## config.mk

```make
export PLATFORM = asap7
export DESIGN_NAME = jmp_dispatch_buf
export DESIGN_NICKNAME = d
export VERILOG_FILES = /design/src/rtl/jmp_pkg.sv /design/src/rtl/jmp_dispatch_ctrl.sv /design/src/rtl/jmp_dispatch_buf.sv
export SDC_FILE = /design/constraint.sdc
export NUM_CORES = 1
export LEC_CHECK = 0
export ABC_AREA = 1
export CORE_UTILIZATION = 30
export CORNER = TC
export CTS_BUF_LIST = BUFx16f_ASAP7_75t_R
export DETAILED_ROUTE_END_ITERATION = 8
export DONT_BUFFER_PORTS = 1
export GPL_TIMING_DRIVEN = 0
export HOLD_SLACK_MARGIN = 2.0
export MAX_ROUTING_LAYER = M5
export PLACE_DENSITY = 0.57
export SYNTH_ARGS = -nofsm -noshare
export SYNTH_HDL_FRONTEND = slang
export SYNTH_SLANG_ARGS = --single-unit
```

## constraint.sdc

```tcl
# times in ps, capacitances in fF
create_clock -name clk -period 470 [get_ports clk]
set_input_delay 47 -clock clk [delete_from_list [all_inputs] [get_ports clk]]
set_output_delay 47 -clock clk [all_outputs]
set_load 1 [all_outputs]
```

## src/rtl/jmp_pkg.sv

```systemverilog
// Shared jump-uop definitions for rename, the dispatch buffer and the jump IQ.
package jmp_pkg;

  localparam int PREG_W = 6;
  localparam int AREG_W = 5;
  localparam int XLEN   = 32;
  localparam int POS_W  = 6;

  typedef struct packed {
    logic [POS_W-1:0]  pos;
    logic [PREG_W-1:0] prd;
    logic [PREG_W-1:0] prs1;
    logic              prs1_valid;
    logic [PREG_W-1:0] prs2;
    logic              prs2_valid;
    logic [2:0]        funct3;
    logic [6:0]        funct7;
    logic [AREG_W-1:0] rs1;
    logic [AREG_W-1:0] rs2;
    logic [AREG_W-1:0] rd;
    logic [XLEN-1:0]   pc;
  } jmp_uop_t;

  localparam int JMP_UOP_W = $bits(jmp_uop_t);

  // Free IQ slots visible this cycle; no_free wins if both flags are raised.
  function automatic logic [1:0] iq_free_f(input logic no_free, input logic one_free);
    if (no_free) return 2'd0;
    else if (one_free) return 2'd1;
    else return 2'd2;
  endfunction

endpackage

```

## src/rtl/jmp_dispatch_ctrl.sv

```systemverilog
// Pointer/occupancy bookkeeping for jmp_dispatch_buf; decides push, pop and bypass counts.
// Optional same-cycle bypass enabled by defining JMP_DISP_BYPASS_EN.
module jmp_dispatch_ctrl
  import jmp_pkg::*;
#(
  parameter int DEPTH = 4
) (
  input  logic                      clk,
  input  logic                      reset,
  input  logic                      flush,
  input  logic                      in_valid1,
  input  logic                      in_valid2,
  input  logic                      no_free_iq_jmp,
  input  logic                      one_free_iq_jmp,
  output logic                      in_ready,
  output logic [$clog2(DEPTH):0]    occupancy,
  output logic [$clog2(DEPTH)-1:0]  rd_idx,
  output logic [$clog2(DEPTH)-1:0]  wr_idx,
  output logic [1:0]                disp_n,
  output logic [1:0]                buf_pop_n,
  output logic [1:0]                in_take_n,
  output logic [1:0]                wr_n
);

  localparam int IW = $clog2(DEPTH);
  localparam int PW = IW + 1;
  localparam logic [PW-1:0] RDY_MAX = PW'(DEPTH - 2);

  logic [PW-1:0] r_rd_ptr;
  logic [PW-1:0] r_wr_ptr;
  logic [PW-1:0] r_occ;

  logic       w_in_ready;
  logic [1:0] w_push_n;
  logic [1:0] w_iq_free;
  logic [1:0] w_buf_avail;
  logic [1:0] w_avail;
  logic [2:0] w_avail_sum;
  logic [1:0] w_disp_n;
  logic [1:0] w_buf_pop;
  logic [1:0] w_in_take;
  logic [1:0] w_wr_n;

  // in_ready depends on registered occupancy only, so rename never sees IQ flags.
  assign w_in_ready = (r_occ <= RDY_MAX);
  assign w_iq_free  = iq_free_f(no_free_iq_jmp, one_free_iq_jmp);

  always_comb begin
    w_push_n    = 2'd0;
    w_avail_sum = 3'd0;
    w_avail     = 2'd0;
    w_disp_n    = 2'd0;
    w_buf_pop   = 2'd0;
    w_in_take   = 2'd0;
    if (!flush && w_in_ready)
      w_push_n = {1'b0, in_valid1} + {1'b0, in_valid2};
    w_buf_avail = (r_occ >= PW'(2)) ? 2'd2 : r_occ[1:0];
`ifdef JMP_DISP_BYPASS_EN
    // Buffered entries are older than incoming uops, so they fill the slots first.
    w_avail_sum = {1'b0, w_buf_avail} + {1'b0, w_push_n};
    w_avail     = (w_avail_sum >= 3'd2) ? 2'd2 : w_avail_sum[1:0];
`else
    w_avail     = w_buf_avail;
`endif
    if (!flush)
      w_disp_n = (w_avail < w_iq_free) ? w_avail : w_iq_free;
`ifdef JMP_DISP_BYPASS_EN
    w_buf_pop = (w_disp_n < w_buf_avail) ? w_disp_n : w_buf_avail;
    w_in_take = w_disp_n - w_buf_pop;
`else
    w_buf_pop = w_disp_n;
    w_in_take = 2'd0;
`endif
    w_wr_n = w_push_n - w_in_take;
  end

  always_ff @(posedge clk or negedge reset) begin
    if (!reset) begin
      r_rd_ptr <= '0;
      r_wr_ptr <= '0;
      r_occ    <= '0;
    end else if (flush) begin
      r_rd_ptr <= '0;
      r_wr_ptr <= '0;
      r_occ    <= '0;
    end else begin
      r_rd_ptr <= r_rd_ptr + PW'(w_buf_pop);
      r_wr_ptr <= r_wr_ptr + PW'(w_wr_n);
      r_occ    <= r_occ + PW'(w_wr_n) - PW'(w_buf_pop);
    end
  end

  assign in_ready  = w_in_ready;
  assign occupancy = r_occ;
  assign rd_idx    = r_rd_ptr[IW-1:0];
  assign wr_idx    = r_wr_ptr[IW-1:0];
  assign disp_n    = w_disp_n;
  assign buf_pop_n = w_buf_pop;
  assign in_take_n = w_in_take;
  assign wr_n      = w_wr_n;

endmodule

```

## src/rtl/jmp_dispatch_buf.sv

```systemverilog
// Dual-issue rename->jump-IQ dispatch buffer; storage and slot muxing, control in jmp_dispatch_ctrl.
// Same-cycle bypass of incoming uops is enabled by defining JMP_DISP_BYPASS_EN.
module jmp_dispatch_buf
  import jmp_pkg::*;
#(
  parameter int DEPTH = 4,
  parameter int UOP_W = JMP_UOP_W
) (
  input  logic                   clk,
  input  logic                   reset,
  input  logic                   flush,
  input  logic                   in_valid1,
  input  logic [UOP_W-1:0]       in_uop1,
  input  logic                   in_valid2,
  input  logic [UOP_W-1:0]       in_uop2,
  output logic                   in_ready,
  input  logic                   no_free_iq_jmp,
  input  logic                   one_free_iq_jmp,
  output logic                   ins_valid1_jmp,
  output logic [UOP_W-1:0]       uop1_jmp,
  output logic                   ins_valid2_jmp,
  output logic [UOP_W-1:0]       uop2_jmp,
  output logic [$clog2(DEPTH):0] occupancy
);

  localparam int IW = $clog2(DEPTH);

  logic [UOP_W-1:0] r_mem [DEPTH];

  logic [IW-1:0]    w_rd_idx;
  logic [IW-1:0]    w_wr_idx;
  logic [IW-1:0]    w_rd_idx1;
  logic [IW-1:0]    w_wr_idx1;
  logic [1:0]       w_disp_n;
  logic [1:0]       w_buf_pop;
  logic [1:0]       w_in_take;
  logic [1:0]       w_wr_n;
  logic [UOP_W-1:0] w_cin0;
  logic [UOP_W-1:0] w_cin1;
  logic [UOP_W-1:0] w_wr_uop0;

  jmp_dispatch_ctrl #(.DEPTH(DEPTH)) u_ctrl (
    .clk             (clk),
    .reset           (reset),
    .flush           (flush),
    .in_valid1       (in_valid1),
    .in_valid2       (in_valid2),
    .no_free_iq_jmp  (no_free_iq_jmp),
    .one_free_iq_jmp (one_free_iq_jmp),
    .in_ready        (in_ready),
    .occupancy       (occupancy),
    .rd_idx          (w_rd_idx),
    .wr_idx          (w_wr_idx),
    .disp_n          (w_disp_n),
    .buf_pop_n       (w_buf_pop),
    .in_take_n       (w_in_take),
    .wr_n            (w_wr_n)
  );

  // A lone in_valid2 behaves as slot 1 so the buffer stays dense.
  assign w_cin0    = in_valid1 ? in_uop1 : in_uop2;
  assign w_cin1    = in_uop2;
  assign w_wr_uop0 = (w_in_take == 2'd0) ? w_cin0 : w_cin1;
  assign w_rd_idx1 = w_rd_idx + 1'b1;
  assign w_wr_idx1 = w_wr_idx + 1'b1;

  always_ff @(posedge clk) begin
    if (w_wr_n != 2'd0) r_mem[w_wr_idx]  <= w_wr_uop0;
    if (w_wr_n == 2'd2) r_mem[w_wr_idx1] <= w_cin1;
  end

  // Slot k carries the k-th oldest of {buffer, incoming}; buf_pop_n equals disp_n without bypass.
  always_comb begin
    uop1_jmp = (w_buf_pop != 2'd0) ? r_mem[w_rd_idx] : w_cin0;
    if (w_buf_pop == 2'd2)      uop2_jmp = r_mem[w_rd_idx1];
    else if (w_buf_pop == 2'd1) uop2_jmp = w_cin0;
    else                        uop2_jmp = w_cin1;
  end

  assign ins_valid1_jmp = (w_disp_n != 2'd0);
  assign ins_valid2_jmp = (w_disp_n == 2'd2);

  a_no_drop: assert property (@(posedge clk) disable iff (!reset)
    ((in_valid1 || in_valid2) && !flush) |-> in_ready)
    else $error("rename pushed while in_ready=0");

endmodule
```

## asap7_excerpts/config.mk

```make
# From asap7/config.mk (excerpt)
# A value set with ?= is a default, which the design's own settings replace.
export DONT_USE_CELLS          = *x1p*_ASAP7* *xp*_ASAP7*
export DONT_USE_CELLS          += SDF* ICG*
export MIN_ROUTING_LAYER       ?= M2
export MIN_CLK_ROUTING_LAYER   ?= M4
export MAX_ROUTING_LAYER       ?= M7
```

## asap7_excerpts/tech.lef

```lef
# From asap7/lef/asap7_tech_1x_201209.lef (excerpt)
LAYER M1
  TYPE ROUTING ;
  DIRECTION VERTICAL ;
  PITCH 0.036 ;
  WIDTH 0.018 ;
END M1
LAYER M2
  TYPE ROUTING ;
  DIRECTION HORIZONTAL ;
  WIDTH 0.018 ;
  PITCH 0.045 0.036 ;
END M2
LAYER M3
  TYPE ROUTING ;
  DIRECTION VERTICAL ;
  PITCH 0.036 ;
  WIDTH 0.018 ;
END M3
LAYER M4
  TYPE ROUTING ;
  DIRECTION HORIZONTAL ;
  PITCH 0.048 ;
  WIDTH 0.024 ;
END M4
LAYER M5
  TYPE ROUTING ;
  DIRECTION VERTICAL ;
  PITCH 0.048 ;
  WIDTH 0.024 ;
END M5
LAYER M6
  TYPE ROUTING ;
  DIRECTION HORIZONTAL ;
  PITCH 0.064 ;
  WIDTH 0.032 ;
END M6
LAYER M7
  TYPE ROUTING ;
  DIRECTION VERTICAL ;
  PITCH 0.064 ;
  WIDTH 0.032 ;
  TYPE ROUTING ;
  DIRECTION VERTICAL ;
END M7
# From asap7/lef/asap7sc7p5t_28_R_1x_220121a.lef (excerpt)
SITE asap7sc7p5t
  CLASS CORE ;
  SIZE 0.054 BY 0.270 ;
END asap7sc7p5t
```

## asap7_excerpts/setRC.tcl

```tcl
# From asap7/setRC.tcl (excerpt)
# kohm/um and fF/um, for estimates until the routed wires are extracted.
set_layer_rc -layer M2 -resistance 4.62311E-02 -capacitance 1.84542E-01
set_layer_rc -layer M3 -resistance 3.63251E-02 -capacitance 1.53955E-01
set_layer_rc -layer M4 -resistance 2.03083E-02 -capacitance 1.89434E-01
set_layer_rc -layer M5 -resistance 1.93005E-02 -capacitance 1.71593E-01
set_layer_rc -layer M6 -resistance 1.18619E-02 -capacitance 1.76146E-01
set_layer_rc -layer M7 -resistance 1.25311E-02 -capacitance 1.47030E-01
set_wire_rc -signal -resistance 3.23151E-02 -capacitance 1.73323E-01
set_wire_rc -clock -resistance 5.13971E-02 -capacitance 1.44549E-01
```

## asap7_excerpts/cells.lib

```liberty
/* Excerpt of the cell library that the flow read, with its values unchanged. Cells: for some kinds
   of gate, the type with the most instances after synthesis (run 1). Some cells of the worst setup
   path after synthesis (run 1) are included. Delay tables are given for some arcs of that path, cut
   to the rows and columns near its slews and loads. Where several tables fit an arc's edges, the
   slowest sets its delay; tables that set no delay on this path are left out. Further tables are
   examples, with their first few index points only. All files have the units and conditions of the
   first. Everything else is left out. */
/* asap7/lib/NLDM/asap7sc7p5t_AO_RVT_TT_nldm_211120.lib.gz */
library (asap7sc7p5t_AO_RVT_TT_nldm_211120) {
  delay_model : table_lookup;
  capacitive_load_unit (1,ff);
  leakage_power_unit : "1pW";
  time_unit : "1ps";
  voltage_unit : "1V";
  input_threshold_pct_fall : 50;
  input_threshold_pct_rise : 50;
  nom_temperature : 25;
  nom_voltage : 0.7;
  output_threshold_pct_fall : 50;
  output_threshold_pct_rise : 50;
  slew_lower_threshold_pct_fall : 10;
  slew_lower_threshold_pct_rise : 10;
  slew_upper_threshold_pct_fall : 90;
  slew_upper_threshold_pct_rise : 90;
  operating_conditions (PVT_0P7V_25C) {
    process : 1;
    temperature : 25;
    voltage : 0.7;
  }
  lu_table_template (delay_template_7x7_x1) {
    variable_1 : input_net_transition;
    variable_2 : total_output_net_capacitance;
  }
  cell (AOI21x1_ASAP7_75t_R) {
    area : 0.11664;
    pin (Y) {
      direction : output;
      function : "(!A1 * !B) + (!A2 * !B)";
      timing () {
        related_pin : "B";
        timing_sense : negative_unate;
        timing_type : combinational;
        when : "(A1 * !A2)";
        cell_rise (delay_template_7x7_x1) {
          index_1 ("20, 40");
          index_2 ("0.36, 0.72");
          values ( \
            "13.0771, 14.8806", \
            "16.8376, 19.17" \
          );
        }
      }
    }
    pin (A1) {
      direction : input;
      capacitance : 1.11252;
    }
    pin (A2) {
      direction : input;
      capacitance : 0.963289;
    }
    pin (B) {
      direction : input;
      capacitance : 1.13437;
    }
  }
}
/* asap7/lib/NLDM/asap7sc7p5t_INVBUF_RVT_TT_nldm_220122.lib.gz */
library (asap7sc7p5t_INVBUF_RVT_TT_nldm_211120) {
  lu_table_template (delay_template_7x7_x1) {
    variable_1 : input_net_transition;
    variable_2 : total_output_net_capacitance;
  }
  cell (INVx1_ASAP7_75t_R) {
    area : 0.04374;
    leakage_power () {
      value : 51.1588;
    }
    pin (Y) {
      direction : output;
      function : "!A";
      timing () {
        related_pin : "A";
        timing_sense : negative_unate;
        timing_type : combinational;
        cell_fall (delay_template_7x7_x1) {
          index_1 ("20, 40, 80, 160");
          index_2 ("0.72, 1.44");
          values ( \
            "10.1061, 13.3743", \
            "13.269, 17.8226", \
            "17.3575, 23.7179", \
            "22.5185, 31.2389" \
          );
        }
      }
    }
    pin (A) {
      direction : input;
      capacitance : 0.619928;
    }
  }
}
/* asap7/lib/NLDM/asap7sc7p5t_SIMPLE_RVT_TT_nldm_211120.lib.gz */
library (asap7sc7p5t_SIMPLE_RVT_TT_nldm_211120) {
  lu_table_template (delay_template_7x7_x1) {
    variable_1 : input_net_transition;
    variable_2 : total_output_net_capacitance;
  }
  power_lut_template (power_template_7x7_x1) {
    variable_1 : input_transition_time;
    variable_2 : total_output_net_capacitance;
  }
  cell (AND3x1_ASAP7_75t_R) {
    area : 0.08748;
    pin (Y) {
      direction : output;
      function : "(A * B * C)";
      timing () {
        related_pin : "B";
        timing_sense : positive_unate;
        timing_type : combinational;
        cell_rise (delay_template_7x7_x1) {
          index_1 ("20, 40");
          index_2 ("0.72, 1.44, 2.88");
          values ( \
            "26.3619, 30.0796, 36.5231", \
            "30.2558, 34.1009, 40.6426" \
          );
        }
      }
    }
    pin (A) {
      direction : input;
      capacitance : 0.589755;
    }
    pin (B) {
      direction : input;
      capacitance : 0.553015;
    }
    pin (C) {
      direction : input;
      capacitance : 0.55229;
    }
  }
  cell (FAx1_ASAP7_75t_R) {
    area : 0.20412;
    pin (CON) {
      direction : output;
      function : "(!A * !B) + (!A * !CI) + (!B * !CI)";
    }
    pin (SN) {
      direction : output;
      function : "(A * B * !CI) + (A * !B * CI) + (!A * B * CI) + (!A * !B * !CI)";
      timing () {
        related_pin : "CI";
        timing_sense : positive_unate;
        timing_type : combinational;
        when : "(A * !B)";
        cell_rise (delay_template_7x7_x1) {
          index_1 ("20, 40, 80");
          index_2 ("1.44, 2.88, 5.76");
          values ( \
            "51.8091, 77.2825, 128.524", \
            "57.8318, 83.7153, 134.337", \
            "67.8266, 96.0809, 147.543" \
          );
        }
      }
    }
    pin (A) {
      direction : input;
      capacitance : 1.82696;
    }
    pin (B) {
      direction : input;
      capacitance : 1.99671;
    }
    pin (CI) {
      direction : input;
      capacitance : 1.49446;
    }
  }
  cell (NAND2x1_ASAP7_75t_R) {
    area : 0.08748;
    leakage_power () {
      value : 91.2355;
    }
    pin (Y) {
      direction : output;
      function : "(!A) + (!B)";
      timing () {
        related_pin : "B";
        timing_sense : negative_unate;
        timing_type : combinational;
        cell_rise (delay_template_7x7_x1) {
          index_1 ("20, 40, 80");
          index_2 ("1.44, 2.88");
          values ( \
            "16.7799, 22.6515", \
            "22.5123, 29.8862", \
            "30.6965, 40.686" \
          );
        }
      }
      internal_power () {
        related_pin : "B";
        rise_power (power_template_7x7_x1) {
          index_1 ("5, 10, 20");
          index_2 ("0.72, 1.44, 2.88");
          values ( \
            "0.193895, 0.201608, 0.207855", \
            "0.186267, 0.19231, 0.1993", \
            "0.178721, 0.183319, 0.190284" \
          );
        }
      }
    }
    pin (A) {
      direction : input;
      capacitance : 0.990183;
    }
    pin (B) {
      direction : input;
      capacitance : 0.990331;
    }
  }
  cell (NOR2x1_ASAP7_75t_R) {
    area : 0.08748;
    leakage_power () {
      value : 82.0628;
    }
    pin (Y) {
      direction : output;
      function : "(!A * !B)";
    }
    pin (A) {
      direction : input;
      capacitance : 1.00136;
    }
    pin (B) {
      direction : input;
      capacitance : 1.01718;
    }
  }
}
```

======== After elaboration in Yosys (flattened, before gate mapping) ========
Memory sizes are Yosys's and may differ from the RTL's.
Cells that the tools add are included.
W data, S select, Z words.
cells by class
  add/sub/neg operators ................... 7
  $lt $le $gt $ge ......................... 3
  equal/unequal tests ..................... 3
  mux-type cells .......................... 17
  reductions and logical operators ........ 4
operators with widths
  cell                   number
  $mux W83               4
  $mux W2                6
  $add A3 B2 Y3          3
  $mux W3                3
  $add A2 B1 Y2 const B  2
  $eq A2 B2 Y1 const B   2
  $mux W1                4
  $reduce_bool A2 Y1     2
  $ge A3 B2 Y1 const B   1
  $le A3 B2 Y1 const B   1
  $sub A3 B2 Y3          1
  $add A1 B1 Y2          1
  $eq A2 B1 Y1 const B   1
  $lt A2 B2 Y1           1
  $logic_and A1 B1 Y1    1
  $logic_not A1 Y1       1
word-level totals
  bits in registers ....................... 9
  RAM bits ................................ 332
  output and inout bits ................... 172
  logic and storage cells ................. 38
  memories kept ........................... 1
memories
  memory  depth  bits a word  read ports  clocked after memory_dff  wr ports  RTL line                RTL
  r_mem   4      83           2           0                         2         jmp_dispatch_buf.sv:28  logic [UOP_W-1:0] r_mem [DEPTH];

======== Depth between registers and ports, before layout ========
Gate-level depths: netlist (run 1).
  depth after elaboration ................. 8
  depth in mapped cells ................... 11

======== Hierarchy ========
A second synthesis (run 1) with hierarchy kept.
unflattened totals
  cell total of the unflattened synthesis .. 4351
  area, all modules ....................... 492.133 µm²
modules (own cells, without submodules)
  module             instances  cells each  area each (µm²)  sequential area each (µm²)
  jmp_dispatch_buf   1          4273        482.131          96.811
  jmp_dispatch_ctrl  1          78          10.002           2.654

======== Worst setup path after synthesis (run 1) ========
Ideal clock, no wire load.
  path type ............................... flip-flop to flip-flop
  start point ............................. register u_ctrl.r_occ[1] (netlist: u_ctrl.occupancy[1])
  end point ............................... register u_ctrl.r_occ[2] (netlist: u_ctrl.occupancy[2])
  library setup time ...................... 24.3 ps
  arrival time ............................ 363.5 ps
  setup slack ............................. 82.3 ps
  cell stages (with the launch flop) ...... 11
  buffers on the path ..................... 3
  clock period less this slack ............ 387.7 ps
  cells stage by stage .................... DFFASRHQNx1 NAND2x1 AND3x1 BUFx2 BUFx2 BUFx2 FAx1 INVx1 NOR2x1 OAI21x1 AOI21x1
between the ends
  cells in the longest elaborated chain, start to end .. 7
  elaborated cells between the ends (all ways) .. 11
  those cells by class .................... 2 x add/sub; 3 x order compare; 5 x mux; 1 x reduce/logical
ends and longest elaborated chain
  element                 RTL line                 RTL
  from (decl)             jmp_dispatch_ctrl.sv:31  logic [PW-1:0] r_occ;
  from (signal assigned)  jmp_dispatch_ctrl.sv:89  r_occ <= r_occ + PW'(w_wr_n) - PW'(w_buf_pop);
  $ge A3 B2 Y1            jmp_dispatch_ctrl.sv:57  w_buf_avail = (r_occ >= PW'(2)) ? 2'd2 : r_occ[1:0];
  $mux W2                 jmp_dispatch_ctrl.sv:57
  $lt A2 B2 Y1            jmp_dispatch_ctrl.sv:66  w_disp_n = (w_avail < w_iq_free) ? w_avail : w_iq_free;
  $mux W2                 jmp_dispatch_ctrl.sv:66
  $mux W2                 jmp_dispatch_ctrl.sv:65  if (!flush)
  $sub A3 B2 Y3 (*)       jmp_dispatch_ctrl.sv:89
  $mux W3 (*)             jmp_dispatch_ctrl.sv:82  end else if (flush) begin
Mark *: on every way between the ends. The rest lies on a longest branch, timed or not.

======== Final worst setup path (run 1) ========
  start point ............................. register u_ctrl.r_rd_ptr[0]
  end point ............................... output uop1_jmp[22]
between the ends
  cells in the longest elaborated chain, start to end .. 2
ends and longest elaborated chain
  element                 RTL line                 RTL
  from (decl)             jmp_dispatch_ctrl.sv:29  logic [PW-1:0] r_rd_ptr;
  from (signal assigned)  jmp_dispatch_ctrl.sv:87  r_rd_ptr <= r_rd_ptr + PW'(w_buf_pop);
  $mem_v2 Z4 W83          --
  $mux W83                jmp_dispatch_buf.sv:74   uop1_jmp = (w_buf_pop != 2'd0) ? r_mem[w_rd_idx] : w_cin0;
  to (decl)               jmp_dispatch_buf.sv:20   output logic [UOP_W-1:0] uop1_jmp,
Every way passes these cells.

======== Cells and area after synthesis (run 1), for the excerpt's cell types ========
cells by type
  cell type         number  area (µm²)
  NAND2x1           573     50.126
  NOR2x1            542     47.414
  INVx1             487     21.301
  AOI21x1           178     20.762
  AND3x1            2       0.175
  FAx1              1       0.204
  other types (27)  1985    286.395
  all cells         3768    426.378

======== Worst setup path after synthesis (run 1), arc by arc ========
Ideal clock, no wire load.
start of the path
  path type ............................... flip-flop to flip-flop
  launch clock arrival .................... 0.0 ps
arcs
  cell type    arc        edge in and out  input slew (ps)  fanout  output load (fF)  cell delay (ps)
  DFFASRHQNx1  CLK to QN  rise to fall     0.0              4       4.39              72.5
  NAND2x1      B to Y     fall to rise     47.7             4       2.58              30.4
  AND3x1       B to Y     rise to rise     36.1             1       0.53              28.5
  BUFx2        A to Y     rise to rise     11.8             6       3.51              24.2
  BUFx2        A to Y     rise to rise     19.4             10      5.54              30.9
  BUFx2        A to Y     rise to rise     28.0             11      12.50             47.3
  FAx1         CI to SN   rise to rise     58.1             2       1.59              65.2
  INVx1        A to Y     rise to fall     61.4             1       1.00              17.6
  NOR2x1       A to Y     fall to rise     20.0             2       2.05              19.1
  OAI21x1      A2 to Y    rise to fall     26.9             1       1.13              13.6
  AOI21x1      B to Y     fall to rise     20.7             1       0.56              14.2
at the end point
  arrival time ............................ 363.5 ps
  data required time ...................... 445.7 ps
  setup slack ............................. 82.3 ps

==> impl_results.md, run 1 <==
- Hold Slack: 9.17 ps
- Critical Path End Type: output pin
- CTS max path bufs: 3
- Slew Viols, Final: 0
- Endpoints failing hold: 0
- Sw Share: 0.423
- Via Count: about 37,000
- Die H: 39.7 um
- ANT cells: 0
- 1st-iter DRT viols: between 500 and 600
- Pwr/cell area: around 12,000 nW/um2
- Skew final: between 7 and 8 ps
- Remaining global-route overflow: 0
- Seq pwr share: 0.320
- H-tree depth: 1
- Cell leakage power: between 300 and 400 nW
- Simple-gate share of the synthesized area: 0.334
- Cell Rows: around 140
- IO buf count: 0
- Global Route Usage Sum: 0.164
- Main combinational cell family by area after synthesis: simple AND/OR/NAND/NOR gates
- Setup violations, final: 0
- Gate power share: 0.559
- Initial Util: 0.302
- Number of global-route vias before repair: roughly 31,000
- Wire per inst: 3.88 um
- CP max-delay cell: DFFASRHQNx1
- Detailed placement HPWL: between 10 and 15 mm
- Worst skew pair latency: around 80 ps
- Root buf cell: BUFx16f
- Fin crit period: ~450 ps
- Drt drc: 0
- Dpl cells: around 4,100
- Post-synthesis average cell area: around 0.11 um2
- Ys async rst share: 0.0206
- CP max stage delay: roughly 58 ps
- Global-route wire length before repair: about 23 mm
- Mapped Cells: 3,768
- Cell internal pwr: between 3 and 4 mW
- CTS buffer count: 23
- Buf/Inv on CP: 5
- Share of post-route cells with drive strength above 1: 0.233
- CP Class: register to output pin
- Worst-margin pin slew: 122 ps
- Yosys Warn Count: 1
- Final WL: roughly 17 mm
- Startpoint Class: register
- Worst Reg2Reg Path Length in Cells: 10
- Core area: about 1400 um2
- Nets: around 4,300
- Post-synth top area share: 0.227
- Placed cell area: roughly 440 um2
- F_max: about 2200 MHz
- Xor/xnor share of the synthesized area: 0.00150
- Crit path top cell by count: BUFx2
- Hold Path Depth: 4
- Clk pin slew, worst setup/hold paths: about 16 ps
- Via density: between 8 and 9
- Final core utilization: 0.331
- Hold WC Path Type: input pin to register
- Die W: ~40 um
- Synth cell count leaders: NAND2x1 (573), NOR2x1 (542), INVx1 (487)
- Critical path required time: between 400 and 500 ps
- Hold Crit Start: in_uop2[48]
- Largest net degree at the start of global routing: 21
- Fin cells: about 4,500
- Max FO, Critical Path: 10
- CP Data Arrival Time: 408 ps
- Adder-cell share of the synthesized area: 0.000479
- Finished Cell Area: roughly 470 um2
- CTS tree: built
- Clock sink total: roughly 340
- Largest cells by area after synthesis: DFFHQNx1 (23%), NAND2x1 (12%), NOR2x1 (11%)
- Initial DRT Pass Iterations: 4
- Max_cap viols: 0
- DRT antenna net count: 0
- Net Sw Power: around 2.5 mW
- Slew HR: 0.619
- Synthesized cell area: 426 um2
- Die area: approximately 1600 um2
- Status: finished, final reports clean
- Peak VDD IR: about 4000 uV
- Cell count along the critical path: 7
- I/O pin cnt: 345
- Crit-path cells: BUFx2, INVx1, BUFx2, BUFx2, BUFx3, AOI21x1, AO22x1
- Worst reg2reg path startpoint: u_ctrl.occupancy[1]
- Sequential share of the synthesized area: 0.233
- Yosys top cell by area: DFFHQNx1
- Post-synthesis register bit count: 339
- Tot Pwr: around 5.8 mW
- Compound-cell area share of the yosys netlist: 0.322
- Routability cong.: about 0.67
- Count leader, synth: NAND2x1
- Area growth, synth to finish: 9.53%
- Netlist cell types: 33
- Final Cycle Share: 0.968
- Crit-path leading delay family: buffers and inverters
- CP Launch Point: u_ctrl.r_rd_ptr[0]
- Top FF cell, synth: DFFHQNx1
- Clock power share: 0.121
- RSZ-0062 raised after global routing: no
## layout by cell type (no fill, tap or decap), types with 2 or more instances in the layout
cell type | Yosys | routed
NAND2x2 | 3 | 3
OA21x2 | 117 | 117
BUFx5 | 2 | 2
BUFx6f | 16 | 16
BUFx4f | 11 | 15
INVx1 | 487 | 493
BUFx4 | 3 | 3
AO21x1 | 292 | 292
NOR2x1 | 542 | 542
NAND3x1 | 200 | 200
DFFHQNx1 | 332 | 332
XOR2x2 | 4 | 4
OAI21x1 | 279 | 279
INVx2 | 2 | 8
AOI211x1 | 71 | 71
OAI22x1 | 27 | 27
BUFx2 | 215 | 467
INVx3 | 0 | 4
BUFx3 | 58 | 90
TIEHIx1 | 1 | 7
NAND3x2 | 4 | 4
AND2x2 | 113 | 113
NOR2x2 | 2 | 2
BUFx16f | 0 | 23
NAND2x1 | 573 | 573
AND3x1 | 2 | 2
AO22x1 | 139 | 139
OA22x2 | 83 | 83
DFFASRHQNx1 | 7 | 7
AOI21x1 | 178 | 178
## metrics by stage
| step | setup slack [ps] | setup TNS (ps) |
|---|---|---|
| final | 15.2 | 0 |
| after global placement | -3.51 | -3.51 |
| after floorplan | 82.3 | 0 |
| after CTS | -0.187 | -0.187 |
| after global routing | 5.35 | 0 |
| after detailed placement | -1.90 | -1.90 |
## area by class of cell
type                       instances  area [um2]
buffer                           304        25.4
clock buffer                      23        7.38
clock inverter                    17        1.22
multi-input combinational       2634         281
inverter                         489        21.4
tap                              348        10.1
sequential                       339        99.5
tie                                7       0.306
fill                            7054         946
timing repair buffer             289        21.1
## path summary, 6_finish.rpt
path                                  endpoint  slack [ps]
max                               uop1_jmp[22]          15
min                               r_mem[2][48]           9
max reg2reg                u_ctrl.occupancy[2]          33
min reg2reg                       r_mem[3][77]          71
max in group asynchronous  u_ctrl.occupancy[1]         435
min in group asynchronous  u_ctrl.occupancy[2]          14
## state kept, by name, summed over array words and instances (netlist names)
signal / cells
r_mem: 332
u_ctrl.r_wr_ptr: 2
u_ctrl.occupancy: 3
u_ctrl.r_rd_ptr: 2
## power groups by stage
stage | clock network [mW] | registers, mW | logic, mW
after global routing | 0.729 | 1.88 | 3.38
after CTS | 0.703 | 1.86 | 3.21
after global placement | 0 | 1.89 | 3.04
after floorplan | 0 | 1.87 | 2.60
final | 0.704 | 1.86 | 3.25
after detailed placement | 0 | 1.89 | 3.05
## routing by layer
metal  vias to the layer above  wire length [um]  share of wire  GRT usage
M1                       12900                 -              -          -
M2                       20600              6620           0.38      0.296
M3                        2764              7850           0.45      0.245
M4                         367              2200           0.13     0.0496
M5                           0               607          0.035     0.0258
M6                           0                 0              0          -
M7                           -                 0              0          -
## cells by family after synthesis
| family | Yosys count |
|---|---|
| compound gates | 1186 |
| xor+xnor | 4 |
| fa+ha+maj | 1 |
| buf+inv | 794 |
| flops | 339 |
| other cells | 1 |
| simple gates | 1443 |
## worst min-delay path: stages
cell	delay, ps
BUFx2	18
AOI21x1	11
BUFx2	18
NAND2x1	7
## what timing repair did
action	4_1_cts	5_1_grt
endpoints found under the setup margin	92	123
hold buffers	284	0
pin swaps	1	1
setup buffers	0	5
endpoints found under the hold margin	335	0
gates resized for setup	15	20
Power figures use the tool's default switching activity.
==> inputs of run 2 (changes only) <==
CORE_UTILIZATION = 44   (was 30)
PLACE_DENSITY = 0.72   (was 0.57)
==> run 2 against run 1 <==
Non-clock buffer count fell by 77. Sequential power barely moved. Combinational power fell by 4%. Routed wire length fell by 12%. Clock skew rose by 0.11 ps. Flip-flop and latch count did not move. First-iteration DRC count rose by 32%. Critical path type unchanged. Setup slack got worse by 6.1 ps.
==> impl_results.md, run 2 (synthesis gave the netlist of run 1 again) <==
- Hold path endpoint: r_mem[2][64]
- Critical Path End Type: output pin
- Commonest non-fill, non-tap cells in the layout: NAND2x1 (573), NOR2x1 (542), INVx1 (492)
- Via Count: roughly 36,000
- Final core utilization: 0.480
- M2 WL: 5.02 mm
- Highest Signal Layer: M5
- Hold Path Depth: 4
- Cell leakage power: between 300 and 400 nW
- Tot Pwr: around 5.7 mW
- Initial DRT Pass Iterations: 7
- Worst skew pair latency: 78 ps
- Clk pin slew, worst setup/hold paths: 17 ps
- Max_cap viols: 0
- Final Cycle Share: 0.981
- RSZ-0062 raised after global routing: no
- Endpoints failing hold: 0
- Status: finished, final reports clean
- Number of global-route vias before repair: about 31,000
- CP Data Arrival Time: roughly 410 ps
- Wire per inst: 3.54 um
- Die H: ~33 um
- Drt drc: 0
- Fin cells: 4,308
- Max FO, Critical Path: 10
- Area growth, synth to finish: 7.60%
- DRT antenna net count: 0
- Peak VDD IR: between 5000 and 6000 uV
- Worst Reg2Reg Path Length in Cells: 11
- F_max: 2170 MHz
- I/O pin cnt: approximately 350
- Slew HR: 0.588
- IO buf count: 0
- Worst reg2reg path startpoint: u_ctrl.occupancy[1]
- Hold Crit Start: in_uop2[64]
- Pwr/cell area: approximately 12,000 nW/um2
- R2R Path End: u_ctrl.occupancy[2]
- ANT cells: 0
- Dpl cells: ~4,100
- Startpoint Class: register
- Worst-margin pin slew: between 100 and 150 ps
- Initial Util: 0.446
- Nets: roughly 4,200
- CTS max path bufs: 3
- Fin crit period: approximately 460 ps
- Critical path required time: around 420 ps
- Skew final: about 7.9 ps
- Remaining global-route overflow: 0
- Largest net degree at the start of global routing: 23
- Setup violations, final: 0
- Root buf cell: BUFx16f
- CTS buffer count: 21
- R2R setup slack: 10 ps
- Core area: 956 um2
- CTS tree: built
- Die area: roughly 1100 um2
- Final WL: 15.3 mm
- Global Route Usage Sum: 0.207
- Hold WC Path Type: input pin to register
- M4 routed WL: 2.63 mm
- M3 wire length: between 6 and 7 mm
- Slew Viols, Final: 0
- Die W: 33.1 um
- Setup TNS: 0 ps
- CP Class: register to output pin
- Reg with most FFs: r_mem
- Via density: between 8 and 9
- Filler instances: 5,131
- Hold Slack: about 6.4 ps
- 1st-iter DRT viols: ~700
- Clock sink total: ~340
- Share of post-route cells with drive strength above 1: 0.218
- Detailed placement HPWL: 10.8 mm
- H-tree depth: 1
- Max reg flops: between 300 and 400
- Commonest non-fill, non-tap cell in the layout: NAND2x1
- Routability cong.: roughly 0.72
- Cell Rows: roughly 110
- Global-route wire length before repair: approximately 21 mm
## run 2: cell types whose count changed in the layout (fill, tap and decap cells not counted)
cell / delta
CKINVDCx5p33: +1
BUFx3: -20
INVx1: -1
BUFx16f: -1
INVx5: +1
BUFx2: -54
BUFx4f: -3
CKINVDCx8: -1
INVx2: -2
## run 2: what timing repair did
item,in CTS,in global routing
pin swaps,0,1
setup buffers,0,1
gates resized for setup,4,9
hold endpoints to repair,262,0
hold buffers,211,0
setup endpoints to repair,46,70
## run 2: cell type report
class | count | area, um2 | area share
Timing Repair Buffer | 212 | 15.5 | 0.0337
Clock buffer | 22 | 7.06 | 0.0154
Sequential cell | 339 | 99.5 | 0.217
Multi-Input combinational cell | 2634 | 281 | 0.611
Tap cell | 286 | 8.34 | 0.0182
Inverter | 489 | 21.4 | 0.0467
Tie cell | 7 | 0.306 | 0.000667
Clock inverter | 15 | 1.17 | 0.00254
Buffer | 304 | 25.0 | 0.0546
## run 2: worst max-delay path, stage by stage, from the launching register on
cell and delay (ps):
DFFASRHQNx1 78, NAND2x1 26, OAI21x1 32, NOR2x1 31
BUFx2 57, BUFx2 52, AO21x1 32, OAI21x1 16
## run 2: worst max path at each step
| stage | slack (ps) | endpoint | depth (start not counted) | from |
|---|---|---|---|---|
| after floorplan | 82 | u_ctrl.occupancy[2] | 10 | u_ctrl.occupancy[1] |
| after global placement | 9 | u_ctrl.occupancy[2] | 10 | u_ctrl.occupancy[1] |
| after detailed placement | 8 | u_ctrl.occupancy[2] | 10 | u_ctrl.occupancy[1] |
| after CTS | 4 | uop2_jmp[79] | 7 | u_ctrl.occupancy[1] |
| after global routing | 1 | uop2_jmp[26] | 8 | u_ctrl.occupancy[2] |
| final | 9 | uop2_jmp[61] | 7 | u_ctrl.occupancy[1] |
## run 2: where the power goes
group          switching [mW]  internal (mW)
Sequential              0.228           1.64
Combinational            1.83           1.30
Clock                   0.343          0.333
## run 2: stage by stage
step           area [um2]  setup WS, ps
2_1_floorplan         427          82.3
3_3_place_gp          435          9.11
3_5_place_dp          435          8.02
4_1_cts               459          4.22
5_1_grt               459          1.04
6_report              459          9.08
## run 2: metal layers
layer  up-vias  global-route usage
M1       12700                   -
M2       19500               0.352
M3        3480               0.312
M4         427              0.0786
M5           0              0.0369
M6           0                   -
M7           -                   -
==> inputs of run 3 (changes only) <==
CELL_PAD_IN_SITES_DETAIL_PLACEMENT = 1   (was unset)
CELL_PAD_IN_SITES_GLOBAL_PLACEMENT = 1   (was unset)
PLACE_DENSITY = 0.86   (was 0.72)
==> run 3 against run 2 <==
Non-clock buffer count grew 30. Combinational power up 2%. Sequential share of layout area is 0.14 points lower. First-iteration DRC count shrank 14%. Die area stayed put. Critical path type unchanged. Highest routed layer unchanged.
==> impl_results.md, run 3 (synthesis gave the netlist of run 1 again) <==
- Status: finished, final reports clean
- Critical Path End Type: output pin
- Via density: 8.49
- CP Launch Point: u_ctrl.occupancy[2]
- Crit-path leading delay family: buffers and inverters
- Setup violations, final: 0
- M4 routed WL: 2.29 mm
- CTS buffer count: 22
- Final Cycle Share: 0.991
- Reg with most FFs: r_mem
- 1st-iter DRT viols: approximately 600
- Root buf cell: BUFx16f
- Pwr/cell area: between 10,000 and 15,000 nW/um2
- Die W: 33.1 um
- Skew final: ~7.6 ps
- Initial Util: 0.446
- Drt drc: 0
- R2R Path End: u_ctrl.occupancy[1]
- Core area: about 960 um2
- Final WL: 16.0 mm
- Setup TNS: 0 ps
- Worst reg2reg path startpoint: u_ctrl.occupancy[2]
- Hold Slack: roughly 6.2 ps
- Final core utilization: 0.483
- Nets: approximately 4,200
- Startpoint Class: register
- Initial DRT Pass Iterations: 6
- Detailed placement HPWL: around 11 mm
- M3 wire length: about 7.6 mm
- Commonest non-fill, non-tap cell in the layout: NAND2x1
- Share of post-route cells with drive strength above 1: 0.224
- Die H: ~33 um
- Global-route wire length before repair: 22.0 mm
- Max FO, Critical Path: 10
- I/O pin cnt: 345
- Max reg flops: between 300 and 400
- Placed cell area: approximately 430 um2
- Buf/Inv on CP: 3
- Global Route Usage Sum: 0.218
- Worst Reg2Reg Path Length in Cells: 10
- Tot Pwr: a little under 6 mW
- Fin crit period: around 470 ps
- F_max: between 2000 and 2500 MHz
- Area growth, synth to finish: 8.28%
- Peak VDD IR: 3750 uV
- Cell Rows: around 110
- Wire per inst: ~3.7 um
- Clk pin slew, worst setup/hold paths: 24 ps
- Critical path endpoint: uop2_jmp[79]
- Slew HR: 0.577
- CTS tree: built
- CP max stage delay: between 70 and 80 ps
- Clock sink total: about 340
- CP Class: register to output pin
- CTS max path bufs: 3
- Number of global-route vias before repair: ~33,000
- Commonest non-fill, non-tap cells in the layout: NAND2x1 (573), NOR2x1 (542), INVx1 (493)
- Crit-path cells: NAND2x1, AND3x1, BUFx2, BUFx2, BUFx3, AO21x1, OAI21x1
- Max_cap viols: 0
- H-tree depth: 1
- M2 WL: 5.49 mm
- Largest net degree at the start of global routing: 22
- CP Data Arrival Time: 419 ps
- Slew Viols, Final: 0
- Critical path required time: about 420 ps
- Worst-margin pin slew: about 140 ps
- Remaining global-route overflow: 0
- Finished Cell Area: roughly 460 um2
- DRT antenna net count: 0
- Crit path top cell by count: BUFx2
- Worst skew pair latency: slightly below 80 ps
- Cell leakage power: approximately 380 nW
- Hold WC Path Type: input pin to register
- ANT cells: 0
- Die area: between 1000 and 1500 um2
- IO buf count: 0
- Via Count: around 37,000
- Routability cong.: between 0.7 and 0.8
- Cell count along the critical path: 7
- R2R setup slack: around 19 ps
- Endpoints failing hold: 0
- CP max-delay cell: DFFASRHQNx1
-- run 3: timing repair --
| action | in CTS | in global routing |
|---|---|---|
| hold buffers | 241 | 0 |
| hold endpoints to repair | 264 | 0 |
| pin swaps | 0 | 1 |
| gates resized for setup | 5 | 12 |
| setup endpoints to repair | 61 | 86 |
| setup buffers | 0 | 1 |
-- run 3: worst min-delay path, stage by stage --
cell,delay [ps]
BUFx2,18
AOI21x1,12
BUFx2,18
NAND2x1,7
-- run 3: layer usage --
layer,track usage,vias to the layer above,part of all wire
M7,-,-,0
M6,-,0,0
M5,0.0381,0,0.039
M4,0.0551,377,0.14
M3,0.344,3148,0.48
M2,0.378,20500,0.34
M1,-,12800,-
-- run 3: stage by stage --
| step | setup slack [ps] | std cells |
|---|---|---|
| final | 4.04 | 4340 |
| after global routing | -1.46 | 4340 |
| after CTS | -5.86 | 4339 |
| after detailed placement | 5.18 | 4060 |
| after global placement | 10.2 | 4060 |
| after floorplan | 82.3 | 3774 |
-- run 3: worst min-delay path by stage --
stage	start	to	slack [ps]	cells past startpoint
4_1_cts	in_uop2[60]	r_mem[2][60]	2	4
3_5_place_dp	reset	u_ctrl.occupancy[0]	26	0
6_report	in_uop2[48]	r_mem[2][48]	6	4
2_1_floorplan	reset	u_ctrl.occupancy[0]	26	0
3_3_place_gp	reset	u_ctrl.occupancy[0]	26	0
5_1_grt	in_uop2[47]	r_mem[2][47]	5	4
-- run 3: cell type report --
class / instances / area [um2]
fill: 6756 / 494
multi-input combinational: 2634 / 281
sequential: 339 / 99.5
buffer: 304 / 25.1
inverter: 489 / 21.4
timing repair buffer: 242 / 17.7
tap: 286 / 8.34
clock buffer: 25 / 8.02
clock inverter: 14 / 0.846
tie: 7 / 0.306
-- run 3: power by group --
group / total, mW / internal, mW / switching, mW
Clock: 0.722 / 0.374 / 0.348
Sequential: 1.87 / 1.64 / 0.233
Combinational: 3.20 / 1.33 / 1.87
